==> config.mk <==
export PLATFORM = asap7
export DESIGN_NAME = iiitb_scan_mux
export DESIGN_NICKNAME = d
export VERILOG_FILES = /design/src/rtl/iiitb_scan_mux.sv
export SDC_FILE = /design/constraint.sdc
export NUM_CORES = 1
export LEC_CHECK = 0
export BUFFER_PORTS_ARGS = -buffer_cell BUFx2_ASAP7_75t_R
export CAP_MARGIN = 20
export CORE_MARGIN = 1.5
export CORE_UTILIZATION = 48
export CORNER = BC
export DETAILED_ROUTE_END_ITERATION = 10
export GPL_TIMING_DRIVEN = 0
export PLACE_DENSITY = 0.78
export SYNTH_ARGS = -nofsm -noshare
export SYNTH_HDL_FRONTEND = slang
export SYNTH_SLANG_ARGS = --single-unit
==> constraint.sdc <==
# times in ps, capacitances in fF
create_clock -name clk -period 160 [get_ports clk]
set_input_delay 8 -clock clk [delete_from_list [all_inputs] [get_ports clk]]
set_output_delay 8 -clock clk [all_outputs]
set_load 1 [all_outputs]
==> src/rtl/iiitb_scan_mux.sv <==
// Registered N-channel mux with manual select and round-robin scan modes.
// Output is a channel-tagged sample held under a valid/ready handshake.
module iiitb_scan_mux #(
  parameter int unsigned WIDTH = 8,
  parameter int unsigned NCH   = 4,
  parameter int unsigned DWELL = 4,
  localparam int unsigned SELW = $clog2(NCH)
) (
  input  logic                 clk,
  input  logic                 rst_n,
  input  logic [NCH*WIDTH-1:0] din,
  input  logic                 en,
  input  logic                 mode,
  input  logic [SELW-1:0]      sel,
  input  logic [NCH-1:0]       ch_mask,
  input  logic                 out_ready,
  output logic [WIDTH-1:0]     dout,
  output logic [SELW-1:0]      out_ch,
  output logic                 out_valid,
  output logic                 sel_err
);

  localparam int unsigned CNTW = (DWELL > 1) ? $clog2(DWELL) : 1;
  localparam logic [CNTW-1:0] CNT_LAST = CNTW'(DWELL - 1);

  logic [WIDTH-1:0] r_dout;
  logic [SELW-1:0]  r_ch;
  logic             r_valid;
  logic             r_err;
  logic [SELW-1:0]  r_ptr;
  logic [CNTW-1:0]  r_cnt;
  logic             r_mode_q;
  logic             r_mode_vld;

  logic [WIDTH-1:0] w_man_data;
  logic [WIDTH-1:0] w_scan_data;
  logic             w_ptr_en;
  logic             w_hi_found;
  logic [SELW-1:0]  w_hi_idx;
  logic [SELW-1:0]  w_lo_idx;
  logic [SELW-1:0]  w_ptr_adv;
  logic             w_free;
  logic             w_sel_ok;
  logic             w_mode_chg;
  logic             w_cap;
  logic [WIDTH-1:0] w_cap_data;
  logic [SELW-1:0]  w_cap_ch;
  logic [WIDTH-1:0] w_dout_nxt;
  logic [SELW-1:0]  w_ch_nxt;
  logic             w_valid_nxt;
  logic             w_err_nxt;
  logic [SELW-1:0]  w_ptr_nxt;
  logic [CNTW-1:0]  w_cnt_nxt;

  assign w_free   = !r_valid || out_ready;
  // Extra bit so the check is meaningful when NCH is a power of two
  assign w_sel_ok = {1'b0, sel} < (SELW+1)'(NCH);
  // No previous mode exists right after reset, so the first cycle never counts as a change
  assign w_mode_chg = r_mode_vld && (mode != r_mode_q);

  // Channel data for the manual select and the scan pointer
  always_comb begin
    w_man_data  = '0;
    w_scan_data = '0;
    w_ptr_en    = 1'b0;
    for (int k = 0; k < NCH; k++) begin
      if (SELW'(k) == sel) w_man_data = din[k*WIDTH +: WIDTH];
      if (SELW'(k) == r_ptr) begin
        w_scan_data = din[k*WIDTH +: WIDTH];
        w_ptr_en    = ch_mask[k];
      end
    end
  end

  // Next enabled channel after r_ptr, wrapping to the lowest enabled one
  always_comb begin
    w_hi_found = 1'b0;
    w_hi_idx   = '0;
    w_lo_idx   = '0;
    for (int k = NCH - 1; k >= 0; k--) begin
      if (ch_mask[k]) begin
        w_lo_idx = SELW'(k);
        if (SELW'(k) > r_ptr) begin
          w_hi_found = 1'b1;
          w_hi_idx   = SELW'(k);
        end
      end
    end
    if (w_hi_found)    w_ptr_adv = w_hi_idx;
    else if (|ch_mask) w_ptr_adv = w_lo_idx;
    else               w_ptr_adv = r_ptr;
  end

  always_comb begin
    w_dout_nxt  = r_dout;
    w_ch_nxt    = r_ch;
    w_valid_nxt = r_valid && !out_ready;
    w_err_nxt   = 1'b0;
    w_ptr_nxt   = r_ptr;
    w_cnt_nxt   = r_cnt;
    w_cap       = 1'b0;
    w_cap_data  = w_man_data;
    w_cap_ch    = sel;
    if (en) begin
      if (!mode) begin
        if (w_free) begin
          if (w_sel_ok) w_cap     = 1'b1;
          else          w_err_nxt = 1'b1;
        end
      end else if (r_cnt != CNT_LAST) begin
        w_cnt_nxt = r_cnt + CNTW'(1);
      end else if (!w_ptr_en) begin
        w_cnt_nxt = '0;
        w_ptr_nxt = w_ptr_adv;
      end else if (w_free) begin
        w_cap      = 1'b1;
        w_cap_data = w_scan_data;
        w_cap_ch   = r_ptr;
        w_cnt_nxt  = '0;
        w_ptr_nxt  = w_ptr_adv;
      end
    end
    if (w_mode_chg) w_cnt_nxt = '0;
    if (w_cap) begin
      w_dout_nxt  = w_cap_data;
      w_ch_nxt    = w_cap_ch;
      w_valid_nxt = 1'b1;
    end
  end

  always_ff @(posedge clk or negedge rst_n) begin
    if (!rst_n) begin
      r_dout     <= '0;
      r_ch       <= '0;
      r_valid    <= 1'b0;
      r_err      <= 1'b0;
      r_ptr      <= '0;
      r_cnt      <= '0;
      r_mode_q   <= 1'b0;
      r_mode_vld <= 1'b0;
    end else begin
      r_dout     <= w_dout_nxt;
      r_ch       <= w_ch_nxt;
      r_valid    <= w_valid_nxt;
      r_err      <= w_err_nxt;
      r_ptr      <= w_ptr_nxt;
      r_cnt      <= w_cnt_nxt;
      r_mode_q   <= mode;
      r_mode_vld <= 1'b1;
    end
  end

  assign dout      = r_dout;
  assign out_ch    = r_ch;
  assign out_valid = r_valid;
  assign sel_err   = r_err;

endmodule

# After elaboration in Yosys (flattened, before gate mapping)
# Cells that the tools add are included.
# totals
regBits	17
latchBits	0
ramBits	0
mem_bits_ro	0
input_bits	43
out_inout_bits	12
wordCells	88
memories	0
# op_classes
addsub	1
mul	0
div_mod_pow	0
order_cmp	3
eq_ne	10
n_shift	0
mux	54
n_bitwise	1
reduce_logical	12
# ops
op	n
two-way mux 8 bit	13
two-way mux 2 bit	25
two-way mux 1 bit	16
== test 2 bit, first input constant	4
== test 1 x 2 -> 1 bit, first input constant	2
> comparator 2 bit, first input constant	2
logical NOT 2 bit	2
!= test 4 x 1 -> 1 bit, second input constant	1
AND reduction 4 bit	1
nonzero test 2 bit	2
OR reduction 4 bit	1
AND reduction 3 bit	1
adder 2 x 1 -> 2 bit, second input constant	1
> comparator 1 x 2 -> 1 bit, first input constant	1
logical AND 1 bit	2
logical NOT 1 bit	2
!= test 2 x 1 -> 1 bit, second input constant	1
!= test 2 bit, second input constant	1
logical OR 1 bit	1
!= test 1 bit	1
NOT 1 bit	1

# Depth between registers and ports, before layout
# Gate-level depths: netlist of the first run.
# logic_depth
depth_word	10
mapped_depth	7
depth_no_buf	5

# Least setup slack after synthesis of the first run
# Ideal clock, no wire load.
# synth_timing
path_kind	register to register
from	register r_ptr[1]
to	register r_dout[2] (netlist: dout[2])
setup_ps	5.7
arrival_ps	178.8
t_required_ps	154.3
path_slack_ps	-24.5
stages_incl_launch_ff	7
n_path_buf	2
synth_period_minus_slack_ps	184.5
cell_sequence	DFFASRHQNx1 > BUFx6f > OA211x2 > NOR3x2 > BUFx6f > OA211x2 > AO221x2
# synth_via
elab_chain_len	10
word_cells_on_any_way	21
classes_between	eq/ne (3); mux (17); reduce/logical (1)
# synth_lines
item	line	source
start: declaration	30	logic [SELW-1:0] r_ptr;
start signal: assignment	146	r_ptr <= w_ptr_nxt;
logical NOT 2 bit	68	if (SELW'(k) == r_ptr) begin
two-way mux 8 bit (4 in series)	68	
two-way mux 8 bit	115	end else if (w_free) begin
two-way mux 8 bit	112	end else if (!w_ptr_en) begin
two-way mux 8 bit	110	end else if (r_cnt != CNT_LAST) begin
two-way mux 8 bit	105	if (!mode) begin
two-way mux 8 bit	104	if (en) begin
end signal: assignment	142	r_dout <= w_dout_nxt;
end: declaration	26	logic [WIDTH-1:0] r_dout;
# Parallel ways exist; a longest one is shown, timed or not.
# A chain may end at the register's enable or synchronous reset.

# Final worst setup path of the first run
# layout_timing
from	register r_ptr[1]
to	register r_dout[4] (netlist: dout[4])
# The elaborated chain is that of the path after synthesis.

==> flow_summary.yaml, run 1 <==
die:
  floorplan.core_area_sq_um: 47.0
  ioPinCount: 55
  core.rowCount: 25
  die_height_um: 10.0
  die_x_extent_um: 10.0
  dieArea_sq_um: 99.9
  initial_utilization: 0.500
sta:
  worst_slew_pin_slew_ps: 55.4
  slew_headroom: 0.827
  final.hold.worst_slack_ps: 1.96
  fmax_mhz: 5230
  timing.final.setup_violations: 14
  finalMaxSlewViolations: 0
  rsz_0062_raised_after_global_routing: "true"
  finalHoldViolations: 0
  layout_setup_ws_ps: -31.0
  layout_worst_path_cycle_share: 1.19
  max_clock_skew_ps: 2.34
  period_needed_ps: 191
global_routing:
  grt_pass1_vias: 1969
  gr-total-overflow: 0
  grt_usage: 0.0671
  maximum_number_of_pins_on_one_net_before_global_route_repair: 18
  first_pass_grt_wire_length_um: 888
finish:
  layout-area-overhead-vs-synth_pct: 32.2
  register_area_sq_um: 6.44
  mostFrequentLayoutCells: "66 x BUFx2_ASAP7_75t_R, 31 x INVx1_ASAP7_75t_R, 28 x AO21x1_ASAP7_75t_R"
  layout-drive-gt1-share: 0.484
  multi_input_area_sq_um: 14.4
  num-fill-cells: 297
  n_antenna_cell: 0
  stdcell_count: 339
  mostFrequentLayoutCell: "BUFx2_ASAP7_75t_R"
  finalNetCount: 333
synth:
  synth_area_leaders: "DFFASRHQNx1_ASAP7_75t_R 27%, OA211x2_ASAP7_75t_R 12%, AO21x1_ASAP7_75t_R 10%, NAND2x1_ASAP7_75t_R 7.1%, AND2x2_ASAP7_75t_R 6.3%"
  synthesized_flop_and_latch_total: 17
  count_of_unique_library_cells_instantiated_by_yosys: 31
  proportion_of_register_bits_with_asynchronous_set_or_reset_after_synthesis: 1.00
  syn_area_sq_um: 23.5
  netlist.top_cell.by_area: "DFFASRHQNx1_ASAP7_75t_R"
  seq_area_frac_synth: 0.274
  post_synth.cell_area_avg_sq_um: 0.115
  yosys_most_used_dff: "DFFASRHQNx1_ASAP7_75t_R"
  synthDominantCellAreaShare: 0.274
  synthCells: 205
  yosysWarnings: 1
clocking:
  cts-buffers-inserted: 3
  ctsRootBufferMaster: "BUFx2_ASAP7_75t_R"
  depth_of_the_cts_h_tree: 1
  clock_tree.buffer_depth: 2
  clkTransAtPathRegs_ps: 20
  clock_latency_ps: 31
  tritoncts_clock_tree: "built"
  clock_sinks: 17
placed_design:
  port_buffers: 52
  finalWeightedCongestion: 0.518
  post-dp-hpwl_um: 444
  post-place-cells: 324
power_and_ir_drop:
  power.leakage_uw: 0.0171
  ir_drop_mv: 5.32
  pwr_density_cell_nw_per_um2: 29500
setup_path:
  worstSetupPathType: "flip-flop to flip-flop"
  critPathArrivalTime_ps: 209
  critical_path.endpoint_type: "flip-flop"
  worstPathMaxFanout: 6
  worst-endpoint-required_ps: 178
  worstSetupStartpointType: "flip-flop"
route:
  detailedRoute.firstPassIterationCount: 3
  dr_total_vias: 2111
  detail-route-antenna-nets: 0
  first_iter_violations: 27
  route.final.wire_length_um: 537
  drt_drc_violations_left: 0
  via_per_inst: 6.23
  wl_per_cell_um: 1.58
status:
  violated_checks: "setup timing"
  status: "finished, violations left"
hold_path:
  worstHoldPathType: "input pin to asynchronous set/reset pin"
flow_run:
  drv.max_cap_violation_count: 0
-- timing repair --
item	4_1_cts	5_1_grt
setup buffers	5	1
endpoints found under the setup margin	14	15
pin swaps	9	7
resized for setup	5	4
endpoints found under the hold margin	19	0
hold buffers	5	0
-- power by group --
group          total [uW]  internal, uW  leakage, uW  switching, uW
clock                79.3          33.4     0.000174           45.9
combinational         630           343       0.0150            287
sequential            206           184      0.00194           22.1
total                 915           560       0.0171            355
-- logic make-up after synthesis --
group                     Yosys count  share of synthesized area
buffers and inverters              44                      0.108
DFF                                17                      0.274
other                               2                    0.00372
xor gates and xnor gates            1                    0.00683
and+or+nand+nor                    67                      0.264
AOI/OAI and AO/OA                  74                      0.343
-- per-stage QoR --
step	setup TNS (ps)	utilization	setup WS, ps	cell area [sq um]	power (uW)
after floorplan	-256	-	-24.1	24.2	663
after global placement	-415	0.627	-38.4	29.5	767
after detailed placement	-401	0.627	-37.4	29.5	770
after CTS	-348	0.656	-32.6	30.9	908
after global routing	-390	0.660	-34.8	31.1	950
final	-338	0.660	-31.0	31.1	915
-- critical path, cell delays in order, from the launching register on --
cell	delay [ps]
DFFASRHQNx1_ASAP7_75t_R	44
BUFx6f_ASAP7_75t_R	18
BUFx12f_ASAP7_75t_R	14
OA211x2_ASAP7_75t_R	29
OR3x2_ASAP7_75t_R	31
OA211x2_ASAP7_75t_R	29
AOI21x1_ASAP7_75t_R	10
-- metal layers --
layer,vias to the layer above,GRT usage,wire (um)
M7,-,0,0
M5,0,0.0351,37
M4,28,0.0171,60
M2,1082,0.157,210
M1,850,-,-
M3,151,0.119,229
M6,0,0,0
-- layout make-up --
type / instances / share of cell area
Sequential cell: 17 / 0.208
Multi-Input combinational cell: 142 / 0.465
Clock buffer: 4 / 0.00939
Tie cell: 19 / 0.0268
Buffer: 12 / 0.0446
Tap cell: 50 / 0.0469
Timing Repair Buffer: 63 / 0.154
Inverter: 32 / 0.0455
-- synthesized netlist by cell type, types with 2 or more instances --
cell type and number:
OA211x2_ASAP7_75t_R 25, BUFx3_ASAP7_75t_R 2, DFFASRHQNx1_ASAP7_75t_R 17, AOI21x1_ASAP7_75t_R 7, NAND2x1_ASAP7_75t_R 19, BUFx2_ASAP7_75t_R 6
AND2x2_ASAP7_75t_R 17, BUFx4f_ASAP7_75t_R 2, INVx1_ASAP7_75t_R 32, AND3x1_ASAP7_75t_R 2, AND4x1_ASAP7_75t_R 2, OR2x2_ASAP7_75t_R 6
AO21x1_ASAP7_75t_R 28, OA21x2_ASAP7_75t_R 5, AO22x1_ASAP7_75t_R 2, BUFx6f_ASAP7_75t_R 2, OR3x1_ASAP7_75t_R 11, AO221x2_ASAP7_75t_R 2
NOR2x1_ASAP7_75t_R 6
-- sequential cells by signal, summed over array words and instances, names as in the netlist --
register    flops
dout            8
r_ptr           2
r_mode_q        1
r_mode_vld      1
r_cnt           2
out_ch          2
out_valid       1
-- path summary, 6_finish.rpt --
| check | from | end | slack, ps | cells past startpoint |
|---|---|---|---|---|
| worst max-delay path | r_ptr[1]$_DFFE_PN0P_ | dout[4]$_DFFE_PN0P_ | -31 | 6 |
| worst min-delay path | rst_n | dout[0]$_DFFE_PN0P_ | 2 | 3 |
| worst max register to register | r_ptr[1]$_DFFE_PN0P_ | dout[4]$_DFFE_PN0P_ | -31 | 6 |
| worst min register to register | out_ch[1]$_DFFE_PN0P_ | out_ch[1]$_DFFE_PN0P_ | 47 | 2 |
| max in group asynchronous | rst_n | dout[2]$_DFFE_PN0P_ | 143 | 3 |
| min in group clk | out_ready | out_valid$_DFF_PN0_ | 2 | 3 |
Power figures use the tool's default switching activity.
==> run 2: changes to the inputs <==
--- a/config.mk
+++ b/config.mk
@@ -7,8 +7,8 @@
 export LEC_CHECK = 0
-export BUFFER_PORTS_ARGS = -buffer_cell BUFx2_ASAP7_75t_R
 export CAP_MARGIN = 20
 export CORE_MARGIN = 1.5
-export CORE_UTILIZATION = 48
+export CORE_UTILIZATION = 57
 export CORNER = BC
 export DETAILED_ROUTE_END_ITERATION = 10
+export DONT_BUFFER_PORTS = 1
 export GPL_TIMING_DRIVEN = 0
==> constraint.sdc (replaced) <==
# times in ps, capacitances in fF
create_clock -name clk -period 160 [get_ports clk]
set_input_delay 40 -clock clk [delete_from_list [all_inputs] [get_ports clk]]
set_output_delay 40 -clock clk [all_outputs]
set_load 1 [all_outputs]
==> run 2 against run 1 <==
The run still ends with setup timing unresolved; combinational power decreased by 11%; via count fell by 6.0%; worst hold slack better by 2.9 ps; design area is 12% lower; routed wire length increased by 3.5%; register-to-register slack improved by 2 ps; first-iteration DRC count rose by 67%; highest routed layer unchanged.
==> flow_summary.yaml, run 2 (synthesis gave the netlist of run 1 again) <==
route:
  detailedRoute.firstPassIterationCount: 3
  via_per_inst: 6.94
  first_iter_violations: 45
  route.final.wire_length_um: 556
  detail-route-antenna-nets: 0
  wl_per_cell_um: 1.94
  drt_drc_violations_left: 0
  dr_total_vias: 1984
placed_design:
  port_buffers: 0
  finalWeightedCongestion: 0.526
  post-dp-hpwl_um: 444
  post-place-cells: 268
hold_path:
  worstHoldPathType: "input pin to flip-flop"
clocking:
  cts-buffers-inserted: 3
  clock_tree.buffer_depth: 2
  depth_of_the_cts_h_tree: 1
  clock_sinks: 17
  tritoncts_clock_tree: "built"
  clkTransAtPathRegs_ps: 21
  ctsRootBufferMaster: "BUFx2_ASAP7_75t_R"
  clock_latency_ps: 32
finish:
  n_antenna_cell: 0
  max_reg_flops: 8
  multi_input_area_sq_um: 14.4
  layout-area-overhead-vs-synth_pct: 16.1
  num-fill-cells: 231
  stdcell_count: 286
  layout-drive-gt1-share: 0.379
  mostFrequentLayoutCells: "31 x INVx1_ASAP7_75t_R, 28 x AO21x1_ASAP7_75t_R, 25 x OA211x2_ASAP7_75t_R"
  finalNetCount: 284
  mostFrequentLayoutCell: "INVx1_ASAP7_75t_R"
  register_area_sq_um: 6.44
global_routing:
  m3_usage: 0.151
  global_route.usage.m2: 0.155
  maximum_number_of_pins_on_one_net_before_global_route_repair: 18
  grt_pass1_vias: 1863
  grt_usage: 0.0757
  globalRoute.busiestLayer: "M2"
  gr-total-overflow: 0
  first_pass_grt_wire_length_um: 876
  grt.m4_usage: 0.0273
sta:
  rsz_0062_raised_after_global_routing: "true"
  layout_setup_ws_ps: -29.2
  worst_slew_pin_slew_ps: 54.6
  layout_worst_path_cycle_share: 1.18
  period_needed_ps: 189
  finalMaxSlewViolations: 0
  slew_headroom: 0.829
  finalHoldViolations: 0
  timing.final.setup_violations: 14
  max_clock_skew_ps: 2.11
  fmax_mhz: 5280
setup_path:
  critical_path.endpoint_type: "flip-flop"
  worstSetupPathType: "flip-flop to flip-flop"
  worst-endpoint-required_ps: 180
  critPathArrivalTime_ps: 209
  worstSetupStartpointType: "flip-flop"
  worstPathMaxFanout: 6
flow_run:
  drv.max_cap_violation_count: 0
die:
  dieArea_sq_um: 88.7
  initial_utilization: 0.594
  die_height_um: 9.42
  ioPinCount: 55
  die_x_extent_um: 9.42
  core.rowCount: 23
  floorplan.core_area_sq_um: 39.6
status:
  violated_checks: "setup timing"
  status: "finished, violations left"
power_and_ir_drop:
  pwr_density_cell_nw_per_um2: 31100
  power.leakage_uw: 0.0151
  design_power_total_uw: 849
  ir_drop_mv: 10.6
==> run 2: cell types whose count changed in the layout (fill, tap and decap cells not counted), sizes merged <==
cell  before  now
BUF       79   30
==> run 2: area by class of cell <==
class,instances,share of cell area
buffer,12,0.0444
clock buffer,4,0.0107
inverter,32,0.0518
multi-input combinational,142,0.529
sequential,17,0.236
tap,46,0.0492
tie,19,0.0305
timing repair buffer,14,0.0481
==> run 2: final timing paths <==
check,start,to,slack [ps],cells after the start
hold / removal,mode,r_mode_q$_DFF_PN0_,5,1
hold reg to reg,out_ch[0]$_DFFE_PN0P_,out_ch[0]$_DFFE_PN0P_,51,2
setup reg to reg,r_ptr[1]$_DFFE_PN0P_,dout[5]$_DFFE_PN0P_,-29,6
setup / recovery,r_ptr[1]$_DFFE_PN0P_,dout[5]$_DFFE_PN0P_,-29,6
min in group asynchronous,rst_n,dout[7]$_DFFE_PN0P_,12,1
max in group asynchronous,rst_n,r_cnt[0]$_DFFE_PN0P_,137,1
==> run 2: critical path: stages (launching register included) <==
cell and delay (ps):
DFFASRHQNx1_ASAP7_75t_R 45, BUFx6f_ASAP7_75t_R 18, BUFx6f_ASAP7_75t_R 13, OA211x2_ASAP7_75t_R 28, OR3x2_ASAP7_75t_R 31, OA211x2_ASAP7_75t_R 30, AOI21x1_ASAP7_75t_R 9
==> run 2: what timing repair did <==
action	in CTS	in global routing
hold buffers	2	0
setup buffers	5	7
gates resized for setup	4	0
pin swaps	5	1
hold endpoints to repair	18	0
endpoints found under the setup margin	14	15
==> run 2: layer usage <==
layer,share of wire,wire [um],up-vias
M6,0,0,0
M1,-,-,752
M2,0.34,190,1038
M5,0.070,39,0
M7,0,0,-
M3,0.46,254,162
M4,0.13,71,32
==> run 2: power by group <==
| group | internal, uW | switching (uW) | leakage (uW) | total [uW] |
|---|---|---|---|---|
| logic | 294 | 266 | 0.0130 | 560 |
| clock network | 33.4 | 49.3 | 0.000174 | 82.7 |
| registers | 184 | 23.0 | 0.00194 | 207 |
| total | 511 | 338 | 0.0151 | 849 |
==> run 2: metrics by stage <==
step                 util  TNS (ps)  hold slack [ps]  worst slack, ps  area, sq um
global placement    0.646      -415             23.5            -37.2         25.6
detailed placement  0.646      -439             23.6            -39.1         25.6
finish              0.689      -347             4.82            -29.2         27.3
global route        0.689      -419             3.21            -34.5         27.3
CTS                 0.674      -322             4.62            -27.2         26.7
floorplan               -      -256             23.1            -24.1         24.2
==> run 3: changes to the inputs <==
Settings changed: CORE_UTILIZATION 57 to 59, CTS_BUF_LIST set to BUFx8_ASAP7_75t_R, PLACE_DENSITY 0.78 to 0.8.
==> run 3 against run 2 <==
The run still ends with setup timing unresolved; setup slack better by 0.39 ps; combinational power is 5.5% higher; sequential cell count did not move; core utilization grew 5.0 points; global-route usage rose by 0.65 points; via count up 1.4%; total power increased by 11%; largest power group unchanged.
==> flow_summary.yaml, run 3 (synthesis gave the netlist of run 1 again) <==
status:
  status: "finished, violations left"
  violated_checks: "setup timing"
clocking:
  clock_sinks: 17
  ctsRootBufferMaster: "BUFx8_ASAP7_75t_R"
  clkTransAtPathRegs_ps: 11
  clock_tree.buffer_depth: 2
  clock_latency_ps: 33
  tritoncts_clock_tree: "built"
  depth_of_the_cts_h_tree: 1
  cts-buffers-inserted: 3
die:
  dieArea_sq_um: 86.7
  floorplan.core_area_sq_um: 37.2
  ioPinCount: 55
  initial_utilization: 0.631
  die_height_um: 9.31
  core.rowCount: 22
  die_x_extent_um: 9.31
sta:
  layout_worst_path_cycle_share: 1.18
  layout_setup_ws_ps: -28.8
  final.hold.worst_slack_ps: 6.46
  period_needed_ps: 189
  timing.final.setup_violations: 14
  rsz_0062_raised_after_global_routing: "true"
  finalHoldViolations: 0
  fin_tns_setup_ps: -330
  worst_slew_pin_slew_ps: 53.0
  max_clock_skew_ps: 1.27
  finalMaxSlewViolations: 0
  slew_headroom: 0.834
  fmax_mhz: 5300
route:
  drt_drc_violations_left: 0
  wl_per_cell_um: 2.11
  via_per_inst: 7.16
  detail-route-antenna-nets: 0
  wl_m2_um: 175
  route.final.wire_length_um: 592
  first_iter_violations: 37
  wl_m4_um: 88
  detailedRoute.firstPassIterationCount: 5
  dr_total_vias: 2011
  route.m3.wl_um: 281
setup_path:
  worstPathMaxFanout: 6
  reg2reg_from: "r_ptr[1]$_DFFE_PN0P_"
  r2r_cells: 6
  worst_r2r_endpoint: "dout[0]$_DFFE_PN0P_"
  critical_path.endpoint_type: "flip-flop"
  worst-endpoint-required_ps: 180
  worstSetupStartpointType: "flip-flop"
  worstSetupPathType: "flip-flop to flip-flop"
  worstSetupEndpoint: "dout[0]$_DFFE_PN0P_"
  rrSetupSlack_ps: -29
  critPathArrivalTime_ps: 208
  timing.critical_path.from: "r_ptr[1]$_DFFE_PN0P_"
placed_design:
  post-dp-hpwl_um: 460
  port_buffers: 0
  finalWeightedCongestion: 0.542
power_and_ir_drop:
  p_int_uw: 584
  pwr_density_cell_nw_per_um2: 34200
  power_switching_share: 0.379
  switching_power_uw: 357
  p_comb_frac: 0.628
  power.leakage_uw: 0.0155
  relative_contribution_of_sequential_cells_to_total_power: 0.222
  ir_drop_mv: 11.0
  design_power_total_uw: 941
  share_of_power_burned_in_the_clock_network: 0.151
finish:
  num-fill-cells: 215
  layout-area-overhead-vs-synth_pct: 17.2
  mostFrequentLayoutCells: "30 x INVx1_ASAP7_75t_R, 28 x AO21x1_ASAP7_75t_R, 25 x OA211x2_ASAP7_75t_R"
  mostFrequentLayoutCell: "INVx1_ASAP7_75t_R"
  max_reg_flops: 8
  n_antenna_cell: 0
  finalNetCount: 281
  layout-drive-gt1-share: 0.376
hold_path:
  worstHoldPathType: "input pin to flip-flop"
flow_run:
  drv.max_cap_violation_count: 0
global_routing:
  grt_pass1_vias: 2007
  maximum_number_of_pins_on_one_net_before_global_route_repair: 18
  first_pass_grt_wire_length_um: 929
  gr-total-overflow: 0
  grt_usage: 0.0823
[run 3: cell types whose count changed in the layout (fill, tap and decap cells not counted), sizes merged]
| cell | delta |
|---|---|
| INV | +1 |
| BUF | -4 |
[run 3: what timing repair did]
item | in CTS | in global routing
resized for setup | 10 | 0
hold buffers | 2 | 0
endpoints found under the hold margin | 18 | 0
pin swaps | 10 | 2
setup buffers | 9 | 0
gates cloned | 0 | 0
setup endpoints to repair | 14 | 14
[run 3: stage by stage]
stage,cell area [sq um],setup WS [ps],util,instances
3_5_place_dp,25.5,-40.9,0.686,266
2_1_floorplan,24.2,-24.1,-,222
4_1_cts,27.5,-26.9,0.740,281
5_1_grt,27.5,-33.2,0.740,281
3_3_place_gp,25.5,-36.8,0.686,266
6_report,27.5,-28.8,0.740,281
[run 3: final cells by class]
| type | instances | area [sq um] | area share |
|---|---|---|---|
| multi-input combinational | 142 | 14.7 | 0.533 |
| sequential | 17 | 6.44 | 0.234 |
| inverter | 32 | 1.43 | 0.0519 |
| tap | 44 | 1.28 | 0.0466 |
| buffer | 12 | 1.24 | 0.0450 |
| timing repair buffer | 11 | 1.05 | 0.0381 |
| tie | 19 | 0.831 | 0.0302 |
| clock buffer | 3 | 0.525 | 0.0191 |
| clock inverter | 1 | 0.0583 | 0.00212 |
[run 3: how the worst min path moves through the flow]
stage	cells past startpoint	start	slack, ps	end
2_1_floorplan	0	rst_n	23	dout[0]$_DFFE_PN0P_
3_5_place_dp	0	rst_n	24	dout[0]$_DFFE_PN0P_
3_3_place_gp	0	rst_n	24	dout[0]$_DFFE_PN0P_
5_1_grt	1	mode	6	r_mode_q$_DFF_PN0_
4_1_cts	1	mode	6	r_mode_q$_DFF_PN0_
6_report	1	mode	6	r_mode_q$_DFF_PN0_
[run 3: per-layer routing]
metal | share of wire | vias up | GRT usage
M6 | 0 | 0 | 0
M1 | - | 746 | -
M3 | 0.47 | 185 | 0.172
M5 | 0.076 | 0 | 0.0396
M2 | 0.30 | 1047 | 0.153
M4 | 0.15 | 33 | 0.0368
M7 | 0 | - | 0
[run 3: power by group through the flow]
stage	sequential [uW]	clock, uW	combinational (uW)
6_report	208	142	591
3_3_place_gp	215	0	487
4_1_cts	208	141	584
2_1_floorplan	211	0	452
3_5_place_dp	216	0	499
5_1_grt	210	147	609
[run 3: critical path, stage by stage (launching register included)]
cell and delay (ps):
DFFASRHQNx1_ASAP7_75t_R 42, BUFx6f_ASAP7_75t_R 17, BUFx6f_ASAP7_75t_R 13, OA211x2_ASAP7_75t_R 28, OR3x2_ASAP7_75t_R 33, OA211x2_ASAP7_75t_R 30
AOI21x1_ASAP7_75t_R 9
